==> src/rtl/hall_call_dispatcher.sv <==
// Hall-call dispatcher: latches landing calls, assigns each one to the cheapest
// available car by distance/direction cost, and emits a one-cycle request pulse
// into that car's queue. One assignment is in flight at a time.
module hall_call_dispatcher #(
  parameter int  N_FLOORS = 8,
  parameter int  N_CARS   = 2,
  localparam int FW       = $clog2(N_FLOORS)
) (
  input  logic                       clk,
  input  logic                       reset,
  input  logic [N_FLOORS-1:0]        hall_up_rqst,
  input  logic [N_FLOORS-1:0]        hall_dn_rqst,
  input  logic [N_CARS*FW-1:0]       car_pos,
  input  logic [N_CARS-1:0]          car_motion,
  input  logic [N_CARS-1:0]          car_direction,
  input  logic [N_CARS-1:0]          car_avail,
  input  logic [N_CARS*N_FLOORS-1:0] car_up_served,
  input  logic [N_CARS*N_FLOORS-1:0] car_dn_served,
  output logic [N_CARS*N_FLOORS-1:0] car_up_rqst,
  output logic [N_CARS*N_FLOORS-1:0] car_dn_rqst,
  output logic [N_FLOORS-1:0]        hall_up_lamp,
  output logic [N_FLOORS-1:0]        hall_dn_lamp,
  output logic                       busy
);
  localparam int NI = 2 * N_FLOORS;
  localparam int PW = $clog2(NI);
  localparam int CW = (N_CARS > 1) ? $clog2(N_CARS) : 1;
  localparam int KW = FW + 2;

  typedef enum logic [1:0] {IDLE, SCAN, EVAL, ISSUE} state_t;
  state_t state, state_nxt;

  logic [N_FLOORS-1:0] up_pend, dn_pend, up_asgn, dn_asgn;
  logic [NI-1:0]       pend_vec;
  logic [PW-1:0]       ptr, sel, call, ptr_nxt;
  logic                any_pend, call_up;
  logic [FW-1:0]       tgt, pos;
  logic [CW-1:0]       cnt, best_car, nxt_car;
  logic [KW-1:0]       best_cost, cost;
  logic                best_valid, nxt_valid, take, last, mv, dir;
  logic                do_latch, do_eval, do_issue, do_fail, fire;

  assign pend_vec = {dn_pend, up_pend};
  assign any_pend = |pend_vec;
  assign call_up  = int'(call) < N_FLOORS;
  assign tgt      = call_up ? FW'(call) : FW'(int'(call) - N_FLOORS);
  assign ptr_nxt  = (int'(call) == NI - 1) ? '0 : call + PW'(1);

  // Round-robin pick: first pending index at or after the pointer, with wrap
  always_comb begin
    int idx;
    idx = 0;
    sel = '0;
    for (int i = NI - 1; i >= 0; i--) begin
      idx = int'(ptr) + i;
      if (idx >= NI) idx -= NI;
      if (pend_vec[idx]) sel = PW'(idx);
    end
  end

  assign pos  = car_pos[int'(cnt)*FW +: FW];
  assign mv   = car_motion[cnt];
  assign dir  = car_direction[cnt];
  assign last = (cnt == CW'(N_CARS - 1));

  // Cost of the car under evaluation: distance, heavy penalty when the target
  // is behind a moving car, +1 tie-break for a parked car facing the wrong way
  always_comb begin
    cost = (pos > tgt) ? KW'(pos - tgt) : KW'(tgt - pos);
    if (mv && ((dir && tgt < pos) || (!dir && tgt > pos))) cost = cost + KW'(N_FLOORS);
    if (!mv && pos == tgt && call_up != dir) cost = cost + KW'(1);
  end

  assign take      = car_avail[cnt] && (cost < best_cost);
  assign nxt_valid = best_valid || take;
  assign nxt_car   = take ? cnt : best_car;

  // FSM state register
  always_ff @(posedge clk or negedge reset) begin
    if (!reset) state <= IDLE;
    else        state <= state_nxt;
  end

  // FSM next-state logic
  always_comb begin
    state_nxt = state;
    case (state)
      IDLE:    if (any_pend) state_nxt = SCAN;
      SCAN:    state_nxt = EVAL;
      EVAL:    if (last) state_nxt = nxt_valid ? ISSUE : IDLE;
      ISSUE:   state_nxt = IDLE;
      default: state_nxt = IDLE;
    endcase
  end

  // FSM output decode: busy flag and datapath strobes
  always_comb begin
    busy     = (state != IDLE);
    do_latch = (state == SCAN);
    do_eval  = (state == EVAL);
    do_issue = (state == ISSUE);
    fire     = do_eval && last && nxt_valid;
    do_fail  = do_eval && last && !nxt_valid;
  end

  // Selection datapath: latched call, running best, car counter, RR pointer
  always_ff @(posedge clk or negedge reset) begin
    if (!reset) begin
      call       <= '0;
      ptr        <= '0;
      cnt        <= '0;
      best_car   <= '0;
      best_cost  <= '1;
      best_valid <= 1'b0;
    end else begin
      if (do_latch) begin
        call       <= sel;
        cnt        <= '0;
        best_cost  <= '1;
        best_valid <= 1'b0;
      end
      if (do_eval) begin
        cnt        <= cnt + CW'(1);
        best_valid <= nxt_valid;
        best_car   <= nxt_car;
        if (take) best_cost <= cost;
      end
      if (do_fail || do_issue) ptr <= ptr_nxt;
    end
  end

  // Assignment pulses, registered so they coincide with the ISSUE cycle
  always_ff @(posedge clk or negedge reset) begin
    if (!reset) begin
      car_up_rqst <= '0;
      car_dn_rqst <= '0;
    end else begin
      car_up_rqst <= '0;
      car_dn_rqst <= '0;
      if (fire) begin
        if (call_up) car_up_rqst[int'(nxt_car)*N_FLOORS + int'(tgt)] <= 1'b1;
        else         car_dn_rqst[int'(nxt_car)*N_FLOORS + int'(tgt)] <= 1'b1;
      end
    end
  end

  for (genvar f = 0; f < N_FLOORS; f++) begin : g_call
    logic          up_p, up_a, dn_p, dn_a;
    logic [CW-1:0] up_o, dn_o;
    logic          up_clr, dn_clr, up_iss, dn_iss;

    assign up_clr = up_a && car_up_served[int'(up_o)*N_FLOORS + f];
    assign dn_clr = dn_a && car_dn_served[int'(dn_o)*N_FLOORS + f];
    assign up_iss = do_issue && (int'(call) == f);
    assign dn_iss = do_issue && (int'(call) == N_FLOORS + f);

    // Per-call FREE/PENDING/ASSIGNED tracking; a new press beats an owner clear
    always_ff @(posedge clk or negedge reset) begin
      if (!reset) begin
        up_p <= 1'b0; up_a <= 1'b0; up_o <= '0;
        dn_p <= 1'b0; dn_a <= 1'b0; dn_o <= '0;
      end else begin
        if (up_iss) begin
          up_p <= 1'b0; up_a <= 1'b1; up_o <= best_car;
        end else if (up_clr) begin
          up_a <= 1'b0; up_p <= hall_up_rqst[f];
        end else if (!up_p && !up_a && hall_up_rqst[f]) begin
          up_p <= 1'b1;
        end
        if (dn_iss) begin
          dn_p <= 1'b0; dn_a <= 1'b1; dn_o <= best_car;
        end else if (dn_clr) begin
          dn_a <= 1'b0; dn_p <= hall_dn_rqst[f];
        end else if (!dn_p && !dn_a && hall_dn_rqst[f]) begin
          dn_p <= 1'b1;
        end
      end
    end

    assign up_pend[f] = up_p;
    assign up_asgn[f] = up_a;
    assign dn_pend[f] = dn_p;
    assign dn_asgn[f] = dn_a;
  end

  assign hall_up_lamp = up_pend | up_asgn;
  assign hall_dn_lamp = dn_pend | dn_asgn;

endmodule
==> config.mk <==
export PLATFORM = ihp-sg13g2
export DESIGN_NAME = hall_call_dispatcher
export DESIGN_NICKNAME = d
export VERILOG_FILES = /design/src/rtl/hall_call_dispatcher.sv
export SDC_FILE = /design/constraint.sdc
export NUM_CORES = 1
export LEC_CHECK = 0
export BUFFER_PORTS_ARGS = -buffer_cell sg13g2_buf_2
export CAP_MARGIN = 20
export CELL_PAD_IN_SITES_DETAIL_PLACEMENT = 1
export CELL_PAD_IN_SITES_GLOBAL_PLACEMENT = 2
export CORE_UTILIZATION = 42
export DETAILED_ROUTE_END_ITERATION = 7
export PLACE_DENSITY = 0.94
export SYNTH_ARGS = -nofsm -noshare
export SYNTH_HDL_FRONTEND = slang
export SYNTH_SLANG_ARGS = --single-unit
==> constraint.sdc <==
create_clock -name clk -period 5.3 [get_ports clk]
set_clock_uncertainty 0.2 [all_clocks]
set_input_delay 0 -clock clk [delete_from_list [all_inputs] [get_ports clk]]
set_output_delay 0 -clock clk [all_outputs]
set_load 0.1 [all_outputs]
# --- After elaboration in Yosys (flattened, before gate mapping) ---
# Index checks and enable logic that the tools add are counted.
word_totals:
  input_bits: 62
  wordCells: 576
  reg_bits: 98
classes:
  n_bitwise: 2
  add_sub_neg: 53
  n_eq_ne: 22
  n_mux: 234
  n_mul: 1
  n_shift: 1
  reduce_logical: 150
  n_lt_le_gt_ge: 56
ops:
  columns: ["op", "count"]
  rows:
  - ["$lt A32 B6 Y1 const B", 16]
  - ["$mux W32", 16]
  - ["$mux W1", 155]
  - ["$bmux W1 S4", 30]
  - ["$sub A5 B5 Y6 const B", 15]
  - ["$ge A5 B5 Y1 const B", 15]
  - ["$lt A5 B5 Y1 const B", 15]
  - ["$logic_and A1 B1 Y1", 74]
  - ["$mux W4", 17]
  - ["$mux W16", 4]
  - ["$add A4 B3 Y5 const B", 12]
  - ["$reduce_bool A3 Y1", 16]
  - ["$add A4 B4 Y5 const B", 8]
  - ["$reduce_bool A2 Y1", 18]
  - ["$logic_not A1 Y1", 35]
  - ["$eq A4 B4 Y1 const B", 8]
  - ["$add A4 B2 Y5 const B", 6]
  - ["$mux W5", 6]
  - ["$eq A4 B3 Y1 const B", 4]
  - ["$or A8 B8 Y8", 2]
  - ["$reduce_or A16 Y1", 1]
  - ["$add A4 B1 Y5 const B", 3]
  - ["$lt A4 B5 Y1 const B", 2]
  - ["$eq A4 B2 Y1 const B", 2]
  - ["other kinds (31)", 39]

# --- Longest topological paths before layout ---
# Gate-level depths: netlist (run 1).
depth:
  word_depth: 22
  depth_mapped: 15
  mapped_depth_nobuf: 9

# --- Worst setup path after synthesis (run 1) ---
# No wires, ideal clock.
synth_timing:
  path_type: "flip-flop to flip-flop"
  startpoint: "reg cnt"
  endpoint: "reg state[0]"
  setup_time_ns: 0.138
  required_ns: 4.962
  path_stages_with_launch: 15
  arrival_ns: 1.745
  path_slack_ns: 3.217
  cell_sequence: "dfrbpq_1 buf_16 mux2_1 buf_4 and2_1 buf_1 a21oi_1 and4_1 o21ai_1 a221oi_1 o21ai_1 buf_4 or3_1 buf_8 a221oi_1"
synth_via:
  elab_chain_len: 15
  word_cells_on_any_way: 36
  cone_classes: "add/sub: 4; mul: 1; order compare: 4; eq/ne: 3; shift: 1; mux: 12; reduce/logical: 11"
synth_rtl:
  columns: ["item", "line", "text"]
  rows:
  - ["from (decl)", "38", "logic [CW-1:0] cnt, best_car, nxt_car;"]
  - ["from (signal assigned)", "123", "cnt <= cnt + CW'(1);"]
  - ["branches (longest 15 deep; another with $add A5 B4 Y5)", null, null]
  - ["to (signal assigned)", "81", "else state <= state_nxt;"]
  - ["to (decl)", "31", "state_t state, state_nxt;"]
# Several ways; the timed one is not identified. The select of a mux whose other input is x is not followed.
# A chain may end at the register's enable or synchronous reset.

# --- Worst setup path in the final report (run 1) ---
layout_timing:
  startpoint: "reg ptr[0]"
  endpoint: "reg call[0]"
layout_via:
  elab_chain_len: 22
  word_cells_on_any_way: 127
  cone_classes: "add/sub: 31; order compare: 16; mux: 80"
layout_rtl:
  columns: ["item", "line", "text"]
  rows:
  - ["from (decl)", "35", "logic [PW-1:0] ptr, sel, call, ptr_nxt;"]
  - ["from (signal assigned)", "128", "if (do_fail || do_issue) ptr <= ptr_nxt;"]
  - ["$add A4 B4 Y5", "55", "idx = int'(ptr) + i;"]
  - ["$sub A5 B5 Y6 / $ge A5 B5 Y1 (equally long branches)", "56", "if (idx >= NI) idx -= NI;"]
  - ["$mux W32", "56", null]
  - ["$bmux W1 S4", "57", "if (pend_vec[idx]) sel = PW'(idx);"]
  - ["$mux W1 (implied by the code) (2 in a row)", "57", null]
  - ["$mux W4 (15 in a row)", "57", null]
  - ["$mux W4 *", "57", null]
  - ["to (signal assigned)", "117", "call <= sel;"]
  - ["to (decl)", "35", null]
# Every way passes the cells marked *; elsewhere a longest branch is shown, timed or not. The select of a mux whose other input is x is not followed.

==> results of run 1 <==
[worst reg2reg max path: cells and delay by family, from the launching register on]
| family | cells | stage delay, ns |
|---|---|---|
| and+or+nand+nor | 3 | 0.31 |
| buffers and inverters | 5 | 1.18 |
| DFF | 1 | 0.25 |
| AOI/OAI and AO/OA | 3 | 0.35 |
| muxes | 2 | 0.59 |
[cell usage in the layout (no fill, tap or decap), types with 33 or more instances in the layout]
cell / count
dlygate4sd3_1: 86
inv_1: 51
buf_2: 111
nand2_1: 73
dfrbpq_1: 98
nor2b_1: 33
a21oi_1: 52
nor4_1: 34
mux2_1: 70
buf_1: 70
nor2_1: 50
o21ai_1: 56
nor3_1: 44
[layer usage]
metal,GRT usage,wire [um],part of all wire
Metal4,0.00590,2490,0.066
Metal2,0.301,20100,0.53
Metal5,0,20,0.00053
Metal3,0.156,15200,0.40
[cell type report]
cell class,count,area [um2]
multi-input combinational,626,7330
sequential,98,4800
fill,2064,14600
inverter,37,201
timing repair buffer,267,2920
clock buffer,17,749
clock inverter,14,76.2
[logic make-up after synthesis]
logic type | after synthesis | synth area share
AO/OA/AOI/OAI | 143 | 0.109
multiplexers | 95 | 0.169
AND/OR/NAND/NOR | 367 | 0.256
XOR/XNOR | 21 | 0.0232
flip-flops | 98 | 0.365
buffers and inverters | 121 | 0.0771
[power by group through the flow]
stage	registers (mW)	logic (mW)	clock network [mW]
floorplan	1.24	1.56	0
CTS	1.30	1.94	0.697
finish	1.31	2.02	0.706
global route	1.32	2.16	0.741
detailed placement	1.31	1.84	0
global placement	1.30	1.81	0
[through the flow]
step | power (mW) | utilization | std cells | cell area, um2 | worst slack [ns]
floorplan | 2.80 | - | 845 | 13100 | 3.22
global placement | 3.11 | 0.451 | 942 | 13800 | 2.50
detailed placement | 3.15 | 0.451 | 942 | 13800 | 2.40
CTS | 3.94 | 0.524 | 1059 | 16100 | 2.39
global route | 4.22 | 0.524 | 1059 | 16100 | 2.12
finish | 4.04 | 0.524 | 1059 | 16100 | 2.28
[sequential cells by signal (all words and copies together) (netlist names), 4 cells and up]
signal,count
best_cost,5
g_call.up_a,8
ptr,4
g_call.dn_p,8
car_dn_rqst,16
g_call.dn_o,8
call,4
g_call.dn_a,8
g_call.up_o,8
car_up_rqst,16
g_call.up_p,8
[path summary, 6_finish.rpt]
check                                 start        endpoint  slack (ns)  depth (start not counted)
setup / recovery                     ptr[0]         call[0]        2.28                         13
hold / removal             car_direction[1]    best_cost[0]        0.04                          6
setup reg to reg                     ptr[0]         call[0]        2.28                         13
hold reg to reg              g_call[4].up_a  g_call[4].up_a        0.12                          2
max in group asynchronous             reset  g_call[6].dn_o        3.86                          5
min in group asynchronous             reset             cnt        0.07                          2
==> results.txt, run 1 <==
----------------------------------------------------
[Run status]
  Result of the run ... finished, violations left
  Violated checks ... fanout limit

[Clock network]
  Number of buffers inserted for hold repair after clock tree synthesis ... 86
  CTS H-tree lvls ... 4
  Sink count of the clock tree ... 98
  Clock latency of the later-clocked register in the worst-skew pair ... 0.31 ns
  TritonCTS clock tree ... built
  Total CTS buffers ... 17
  Number of instances resized during post-cts repair ... 0
  Clock transition time at the flip-flop clock pins of the worst setup and hold paths ... 0.03 ns
  Maximum clock insertion buffer count ... 2
  Cell at the root of the clock tree ... buf_8
  Post CTS Setup Buffer Count ... 0

[Setup path]
  Critical Path Most Common Cell ... buf_1
  Worst path cell trace ... buf_2 > buf_1 > buf_1 > buf_1 > mux4_1 > mux4_1 > buf_1 > nor2_1 > o21ai_1 > nor2_1 > a21o_1 > nand3_1 > a221oi_1
  Crit start category ... flip-flop
  Critical Path RT ... 5.26 ns
  Buffer and inverter count on the worst path ... 5
  Kind of critical path ... flip-flop to flip-flop
  Category of cells accounting for the largest share of critical-path delay ... buffers and inverters
  Library cell contributing the largest single delay on the critical path ... mux4_1
  Delay of the slowest cell on the worst path ... 0.35 ns
  Arr. time, crit path ... 2.98 ns
  Worst setup EP type ... flip-flop
  Critical-path maximum fanout ... 8

[Global route]
  Number of antenna violations at the first check in global routing ... 0
  Sum of overflow across all layers after global routing ... 0
  Global router's overall resource usage ... 0.112
  Number of global-route vias before repair ... 7651
  Maximum number of pins on one net before global-route repair ... 17
  First-pass GRT wire length ... 57.4 mm

[Run]
  # Max-Cap Violations ... 0

[Cells and area]
  NumNets Final ... 1109
  Area added between synthesis and finish ... 22.3%
  Layout cell share with drive strength beyond 1 ... 0.132
  # diodes ... 0

[Synth]
  Flop and latch count out of synthesis ... 98
  Number of warnings reported in the yosys synthesis log ... 1
  Synth cell types ... 34
  Most used standard cell by instance count after synthesis ... dfrbpq_1
  Share of the yosys chip area belonging to registers ... 0.365
  Largest cells by area after synthesis ... dfrbpq_1 37%, mux2_1 9.7%, mux4_1 7.2%
  Top cell type by total area after synthesis ... dfrbpq_1
  Synthesized net count ... 907
  Synthesized area divided by synthesized cell count ... 15.6 um2
  Mapped cell area ... 13100 um2
  Top_reg_cell synth ... dfrbpq_1
  Area share of the leading cell type in the synthesized netlist ... 0.365
  Post-synthesis cell count ... 845
  Synth cell count leaders ... 98 x dfrbpq_1, 73 x nand2_1, 70 x mux2_1, 60 x buf_1, 56 x o21ai_1

[Timing]
  Final max-slew violation count ... 0
  Max-slew headroom ... 0.782
  RSZ-0062 raised after global routing ... false
  Number of failing setup endpoints in the final timing report ... 0
  Final Critical Period ... 3.02 ns
  Endpoints failing hold ... 0
  Number of max-fanout violations in the final report ... 1
  Final-layout worst hold slack ... 0.0435 ns
  Final setup TNS ... 0 ns
  Least-Margin Pin Slew ... 0.546 ns
  Max Fclk ... 331 MHz
  Period utilization ... 0.569

[Route]
  Remaining routing DRC violations ... 0
  Drt pass-1 iters ... 5
  Routed wire length per instance ... 35.7 um
  Initial drt markers ... 541
  Antenna viol nets, final ... 0
  Total Routed Length ... 37.8 mm
  Number of vias after detailed routing ... 7476
  Vias per cell ... 7.06

[Placed design]
  Number of buffer cells added on primary ports ... 110
  Routability congestion estimate from global placement ... 0.534
  Detailed Place HPWL ... 24.5 mm

[Floorplanning]
  Die width ... 212 um
  Effective utilization at floorplan ... 0.428
  Core Box Area ... 30700 um2
  Row count ... 46
  TAP cells ... 0
  Die outline height ... 212 um
  Die ar. ... 44900 um2
  Number of primary I/O pins ... 111

[Power]
  Static leakage ... 918 nW
  Logic gate share of total power ... 0.500
  Switching power summed over all nets ... 1.51 mW
  Clock power share ... 0.175
  Internal power component ... 2.52 mW
  Maximum vdd drop ... 0.00577 V
  Switching power as a share of total power ... 0.375
  Power per Cell Area ... 251 nW/um2
  Portion of total power attributed to sequential cells ... 0.325

[Hold path]
  Hold Crit Class ... input port to flip-flop

----------------------------------------------------
(Power assumes the default switching activity.)
==> inputs of run 2 (changes only) <==
Settings changed: CORE_UTILIZATION 42 to 35, PLACE_DENSITY 0.94 to 0.84.
Clock period 5.3 ns to 2.7 ns, I/O delays scaled along.
==> run 2 against run 1 <==
Effect of this change:
- the flow still finishes with violations (fanout limit)
- flip-flop and latch count stayed put
- final cell count is 1.0% higher
- register-to-register slack worse by 2.1 ns
- clock power is 95% higher
- highest routed layer is now Metal4
- combinational power is 95% higher
- count of clock-buffer cells in the layout stayed put
- setup slack worse by 2.1 ns
- cell area is 0.82% higher
==> results.txt, run 2 (synthesis results as in run 1) <==
----------------------------------------------------
[Setup path]
  Critical Path RT ... 2.68 ns (-2.58 ns)
  Library cell contributing the largest single delay on the critical path ... dlygate4sd3_1
  Worst setup EP type ... flip-flop
  Critical-path maximum fanout ... 8 (unchanged)
  Reg2reg start ... cnt
  Critical Path Most Common Cell ... o21ai_1
  Worst path cell trace ... mux2_1 > nor2_1 > o21ai_1 > a21o_1 > a221oi_1 > o21ai_1 > o21ai_1 > buf_2 > o21ai_1 > a21oi_1 > dlygate4sd3_1
  Start point of the critical path ... cnt
  Worst R2R Path Depth ... 11 (-2)
  Arr. time, crit path ... 2.55 ns (-0.43 ns)
  Delay of the slowest cell on the worst path ... 0.39 ns (+0.04 ns)
  Crit start category ... flip-flop
  Slack of the worst reg-to-reg path ... 0.13 ns (-2.15 ns)
  Reg-to-reg critical path endpoint ... best_car
  Kind of critical path ... flip-flop to flip-flop

[Hold path]
  Hold Crit Class ... input port to flip-flop
  Worst hold path stage count ... 6 (unchanged)
  Worst Min Path Start ... car_direction[1]
  Worst min-delay path endpoint ... best_cost[0]

[Global route]
  Number of global-route vias before repair ... 7454 (-2.6%)
  Sum of overflow across all layers after global routing ... 0 (unchanged)
  Global router's overall resource usage ... 0.0883 (-0.0233)
  Maximum number of pins on one net before global-route repair ... 17 (unchanged)
  Number of antenna violations at the first check in global routing ... 0 (unchanged)
  First-pass GRT wire length ... 53.6 mm (-6.6%)

[Route]
  Vias per cell ... 6.61 (-6.3%)
  Routed wire length per instance ... 32.6 um (-8.8%)
  Antenna viol nets, final ... 0 (unchanged)
  Total Routed Length ... 34.9 mm (-7.8%)
  Number of vias after detailed routing ... 7076 (-5.4%)
  Remaining routing DRC violations ... 0 (unchanged)
  Drt pass-1 iters ... 4 (-1)
  Initial drt markers ... 438 (-19%)

[Clock network]
  Cell at the root of the clock tree ... buf_8
  Clock transition time at the flip-flop clock pins of the worst setup and hold paths ... 0.03 ns (about the same)
  Clock latency of the later-clocked register in the worst-skew pair ... 0.30 ns (about the same)
  Sink count of the clock tree ... 98 (unchanged)
  TritonCTS clock tree ... built
  Total CTS buffers ... 17 (unchanged)
  CTS H-tree lvls ... 4 (unchanged)
  Maximum clock insertion buffer count ... 2 (unchanged)

[Floorplanning]
  Die width ... 229 um (+8.0%)
  TAP cells ... 0 (unchanged)
  Core Box Area ... 36600 um2 (+19%)
  Number of primary I/O pins ... 111 (unchanged)
  Row count ... 50 (+8.7%)
  Die outline height ... 229 um (+8.0%)
  Effective utilization at floorplan ... 0.360 (-0.0684)
  Die ar. ... 52400 um2 (+17%)

[Placed design]
  Number of buffer cells added on primary ports ... 110 (unchanged)
  Routability congestion estimate from global placement ... 0.512 (-4.1%)
  Detailed Place HPWL ... 25.3 mm (+3.1%)
  Number of instances in the placed design ... 950 (+0.85%)

[Timing]
  Least-Margin Pin Slew ... 0.631 ns (+0.0853 ns)
  Number of max-fanout violations in the final report ... 1 (unchanged)
  Final max-slew violation count ... 0 (unchanged)
  Max Fclk ... 390 MHz (+18%)
  Endpoints failing hold ... 0 (unchanged)
  Final setup TNS ... 0 ns (unchanged)
  Number of failing setup endpoints in the final timing report ... 0 (unchanged)
  Final Critical Period ... 2.57 ns (-0.451 ns)
  Period utilization ... 0.950 (+0.381)
  Max-slew headroom ... 0.748 (-0.0340)
  Final-layout worst hold slack ... 0.0431 ns (-0.000481 ns)
  RSZ-0062 raised after global routing ... false

[Power]
  Portion of total power attributed to sequential cells ... 0.326 (about the same)
  Switching power summed over all nets ... 2.88 mW (+90%)
  Static leakage ... 1270 nW (+39%)
  Power per Cell Area ... 486 nW/um2 (+94%)
  Switching power as a share of total power ... 0.365 (-0.0101)
  Internal power component ... 5.01 mW (+99%)
  Clock power share ... 0.175 (about the same)
  Maximum vdd drop ... 0.00986 V (+71%)
  Logic gate share of total power ... 0.500 (about the same)

[Cells and area]
  Top flop regs ... car_dn_rqst: 16 flops, car_up_rqst: 16 flops
  Most frequent cells in the layout ... 112 x buf_2, 98 x dfrbpq_1, 86 x dlygate4sd3_1
  Area added between synthesis and finish ... 23.3%
  Layout cell share with drive strength beyond 1 ... 0.137 (+0.00518)
  # diodes ... 0 (unchanged)
  Final standard cell count with taps included and fillers excluded ... 1070 (+1.0%)
  NumNets Final ... 1120 (+0.99%)
  Most frequent standard cell in the layout excluding fill and tap cells ... buf_2

[Run]
  # Max-Cap Violations ... 0 (unchanged)

[Run status]
  Result of the run ... finished, violations left
  Violated checks ... fanout limit

----------------------------------------------------
## run 2: cell count changes in the layout (fill, tap and decap cells not counted)
cell	change
buf_4	+2
mux2_2	+1
buf_2	+1
mux2_1	-1
buf_8	+2
inv_1	-1
buf_1	+6
inv_2	+1
## run 2: area by class of cell
| cell class | instances | area [um2] |
|---|---|---|
| Clock buffer | 17 | 749 |
| Clock inverter | 14 | 76.2 |
| Fill cell | 2547 | 20300 |
| Inverter | 37 | 203 |
| Multi-Input combinational cell | 626 | 7330 |
| Sequential cell | 98 | 4800 |
| Timing Repair Buffer | 278 | 3050 |
## run 2: critical path: cells and delay by family (launching register included)
family,cells,cell delay [ns]
compound gates,7,1.10
buf+inv,2,0.57
flops,1,0.23
mux,1,0.27
simple gates,1,0.08
## run 2: timing repair
item | CTS | global route
setup buffers | 0 | 3
hold buffers | 86 | 0
setup endpoints to repair | 0 | 5
hold endpoints to repair | 82 | 0
gates resized for setup | 0 | 3
## run 2: power groups by stage
stage / Combinational (mW) / Clock, mW / Sequential [mW]
5_1_grt: 4.24 / 1.44 / 2.60
6_report: 3.94 / 1.38 / 2.57
3_3_place_gp: 3.62 / 0 / 2.57
3_5_place_dp: 3.67 / 0 / 2.57
2_1_floorplan: 3.07 / 0 / 2.44
4_1_cts: 3.86 / 1.38 / 2.55
## run 2: stage by stage
step / instance area, um2 / util / total power, mW / worst slack, ns
after floorplan: 13100 / - / 5.50 / 0.617
after global placement: 14000 / 0.382 / 6.19 / 0.322
after detailed placement: 14000 / 0.382 / 6.24 / 0.164
after CTS: 16200 / 0.443 / 7.79 / 0.0181
after global routing: 16200 / 0.443 / 8.29 / 0.00778
final: 16200 / 0.443 / 7.88 / 0.134
## run 2: routing by layer
metal   vias up  wire length, um  global-route usage
Metal5        -                0                   0
Metal4        0              990             0.00192
Metal3      143            14600               0.133
Metal2     3420            19300               0.228
Metal1     3513                -                   -
## run 2: worst max-delay path by stage
stage	endpoint	slack, ns	depth (start not counted)
after global placement	car_up_rqst[5]	0.32	11
after CTS	best_car	0.02	12
after floorplan	state[0]	0.62	14
after detailed placement	car_up_rqst[1]	0.16	11
after global routing	best_car	0.008	11
final	best_car	0.13	11
==> inputs of run 3 (changes only) <==
Settings changed: MAX_ROUTING_LAYER set to Metal4, RECOVER_POWER set to 25.
==> run 3 against run 2 <==
Effect of this change:
- the run still ends with fanout limit unresolved
- sequential power barely moved
- via count rose by 0.75%
- fmax rose by 0.99%
- setup slack improved by 0.025 ns
- largest power group unchanged
==> results.txt, run 3 (synthesis results as in run 1) <==
----------------------------------------------------
[Run status]
  Result of the run ... finished, violations left
  Violated checks ... fanout limit

[Floorplanning]
  Die outline height ... 229 um (unchanged)
  TAP cells ... 0 (unchanged)
  Row count ... 50 (unchanged)
  Die ar. ... 52400 um2 (unchanged)
  Effective utilization at floorplan ... 0.360 (unchanged)
  Number of primary I/O pins ... 111 (unchanged)
  Die width ... 229 um (unchanged)
  Core Box Area ... 36600 um2 (unchanged)

[Global route]
  Maximum number of pins on one net before global-route repair ... 17 (unchanged)
  Number of antenna violations at the first check in global routing ... 0 (unchanged)
  Global router's overall resource usage ... 0.122 (+0.0335)
  First-pass GRT wire length ... 53.7 mm (+0.12%)
  Number of global-route vias before repair ... 7510 (+0.75%)
  Sum of overflow across all layers after global routing ... 0 (unchanged)

[Cells and area]
  # diodes ... 0 (unchanged)
  Area added between synthesis and finish ... 23.0%
  Layout cell share with drive strength beyond 1 ... 0.118 (-0.0196)
  Share of the core filled with cells ... 0.442 (-0.00104)
  Most frequent cells in the layout ... 98 x dfrbpq_1, 96 x buf_1, 92 x buf_2
  Most frequent standard cell in the layout excluding fill and tap cells ... dfrbpq_1
  Top flop regs ... car_dn_rqst: 16 flops, car_up_rqst: 16 flops
  Design area ... 16200 um2 (-0.24%)
  NumNets Final ... 1120 (unchanged)
  Total of fill cells in the finished design ... 2555 (+0.31%)
  Area of the multi-input gates ... 7330 um2 (about the same)
  Sequential cell area in the final layout ... 4800 um2 (unchanged)

[Route]
  Vias per cell ... 6.66 (+0.75%)
  Remaining routing DRC violations ... 0 (unchanged)
  Antenna viol nets, final ... 0 (unchanged)
  Initial drt markers ... 448 (+2.3%)
  Total Routed Length ... 34.9 mm (+0.22%)
  Routed wire length per instance ... 32.6 um (+0.22%)
  Number of vias after detailed routing ... 7129 (+0.75%)
  Drt pass-1 iters ... 5 (+1)

[Placed design]
  Worst setup timing slack at the placement stage ... 0.164 ns (unchanged)
  Placed cell areas ... 14000 um2 (unchanged)
  Number of buffer cells added on primary ports ... 110 (unchanged)
  Detailed Place HPWL ... 25.3 mm (unchanged)
  Routability congestion estimate from global placement ... 0.638 (+25%)

[Power]
  Power per Cell Area ... 488 nW/um2 (+0.39%)
  Tot Pwr ... 7.90 mW (+0.16%)
  Maximum vdd drop ... 0.00993 V (+0.74%)
  Static leakage ... 1270 nW (about the same)

[Setup path]
  Critical Path RT ... 2.69 ns (about the same)
  Kind of critical path ... flip-flop to flip-flop
  Library cell contributing the largest single delay on the critical path ... dlygate4sd3_1
  Worst setup EP type ... flip-flop
  Crit start category ... flip-flop
  Worst path cell trace ... mux2_1 > buf_1 > nor2b_1 > a22oi_1 > a221oi_1 > o21ai_1 > a221oi_1 > o21ai_1 > buf_2 > o21ai_1 > a21oi_1 > dlygate4sd3_1
  Critical-path maximum fanout ... 7 (-1)
  Critical Path Most Common Cell ... o21ai_1
  Delay of the slowest cell on the worst path ... 0.40 ns (about the same)
  Arr. time, crit path ... 2.53 ns (-0.02 ns)

[Clock network]
  TritonCTS clock tree ... built
  Cell at the root of the clock tree ... buf_8
  Maximum clock insertion buffer count ... 2 (unchanged)
  Clock transition time at the flip-flop clock pins of the worst setup and hold paths ... 0.03 ns (about the same)
  CTS H-tree lvls ... 4 (unchanged)
  Total CTS buffers ... 17 (unchanged)
  Sink count of the clock tree ... 98 (unchanged)
  Clock latency of the later-clocked register in the worst-skew pair ... 0.32 ns (+0.02 ns)

[Timing]
  Period utilization ... 0.941 (-0.00935)
  Endpoints failing hold ... 0 (unchanged)
  Setup ws final ... 0.159 ns (+0.0252 ns)
  Least-Margin Pin Slew ... 0.625 ns (-0.00628 ns)
  Number of max-fanout violations in the final report ... 1 (unchanged)
  Number of failing setup endpoints in the final timing report ... 0 (unchanged)
  Final Critical Period ... 2.54 ns (-0.0252 ns)
  Max Fclk ... 394 MHz (+0.99%)
  Final setup TNS ... 0 ns (unchanged)
  Max-slew headroom ... 0.751 (+0.00250)
  Final max-slew violation count ... 0 (unchanged)
  RSZ-0062 raised after global routing ... false

[Run]
  # Max-Cap Violations ... 0 (unchanged)

[Hold path]
  Hold Crit Class ... input port to flip-flop

----------------------------------------------------
run 3: critical path: cells and delay by family, from the launching register on:
| kind | cells | cell delay (ns) |
|---|---|---|
| AND/OR/NAND/NOR | 1 | 0.12 |
| multiplexers | 1 | 0.23 |
| AO/OA/AOI/OAI | 7 | 0.98 |
| flip-flops | 1 | 0.21 |
| buffers and inverters | 3 | 0.69 |
run 3: stage by stage:
stage	hold slack (ns)	instances
after global placement	-0.00169	950
after CTS	0.0407	1067
final	0.0461	1070
after floorplan	-0.103	845
after detailed placement	-0.000260	950
after global routing	0.0847	1070
run 3: layer usage:
metal	routed length, um	part of all wire	track usage
Metal4	1040	0.030	0.00225
Metal3	14600	0.42	0.133
Metal5	0	0	-
Metal2	19300	0.55	0.227
run 3: layout make-up:
type / count / area share
clock buffers: 17 / 0.0463
clock inverters: 14 / 0.00471
inverters: 37 / 0.0126
multi-input cells: 626 / 0.453
flip-flops and latches: 98 / 0.297
repair buffers: 278 / 0.186
run 3: worst paths after layout:
kind	start	end	slack, ns	cells past startpoint
worst max-delay path	cnt	best_car	0.16	12
worst min-delay path	car_direction[0]	best_cost[0]	0.05	6
worst max register to register	cnt	best_car	0.16	12
worst min register to register	g_call[1].up_o	g_call[1].up_o	0.11	2
max in group asynchronous	reset	car_dn_rqst[2]	1.44	5
min in group asynchronous	reset	g_call[0].dn_a	0.14	2
run 3: report_power, final:
part	internal [mW]	total [mW]	switching (mW)
registers	2.32	2.57	0.246
logic	1.78	3.94	2.16
clock network	0.905	1.39	0.481
total	5.00	7.90	2.89
run 3: repair_timing:
action,in CTS,in global routing
setup endpoints to repair,0,2
hold buffers,86,0
gates resized for setup,0,2
hold endpoints to repair,82,0
setup buffers,0,3
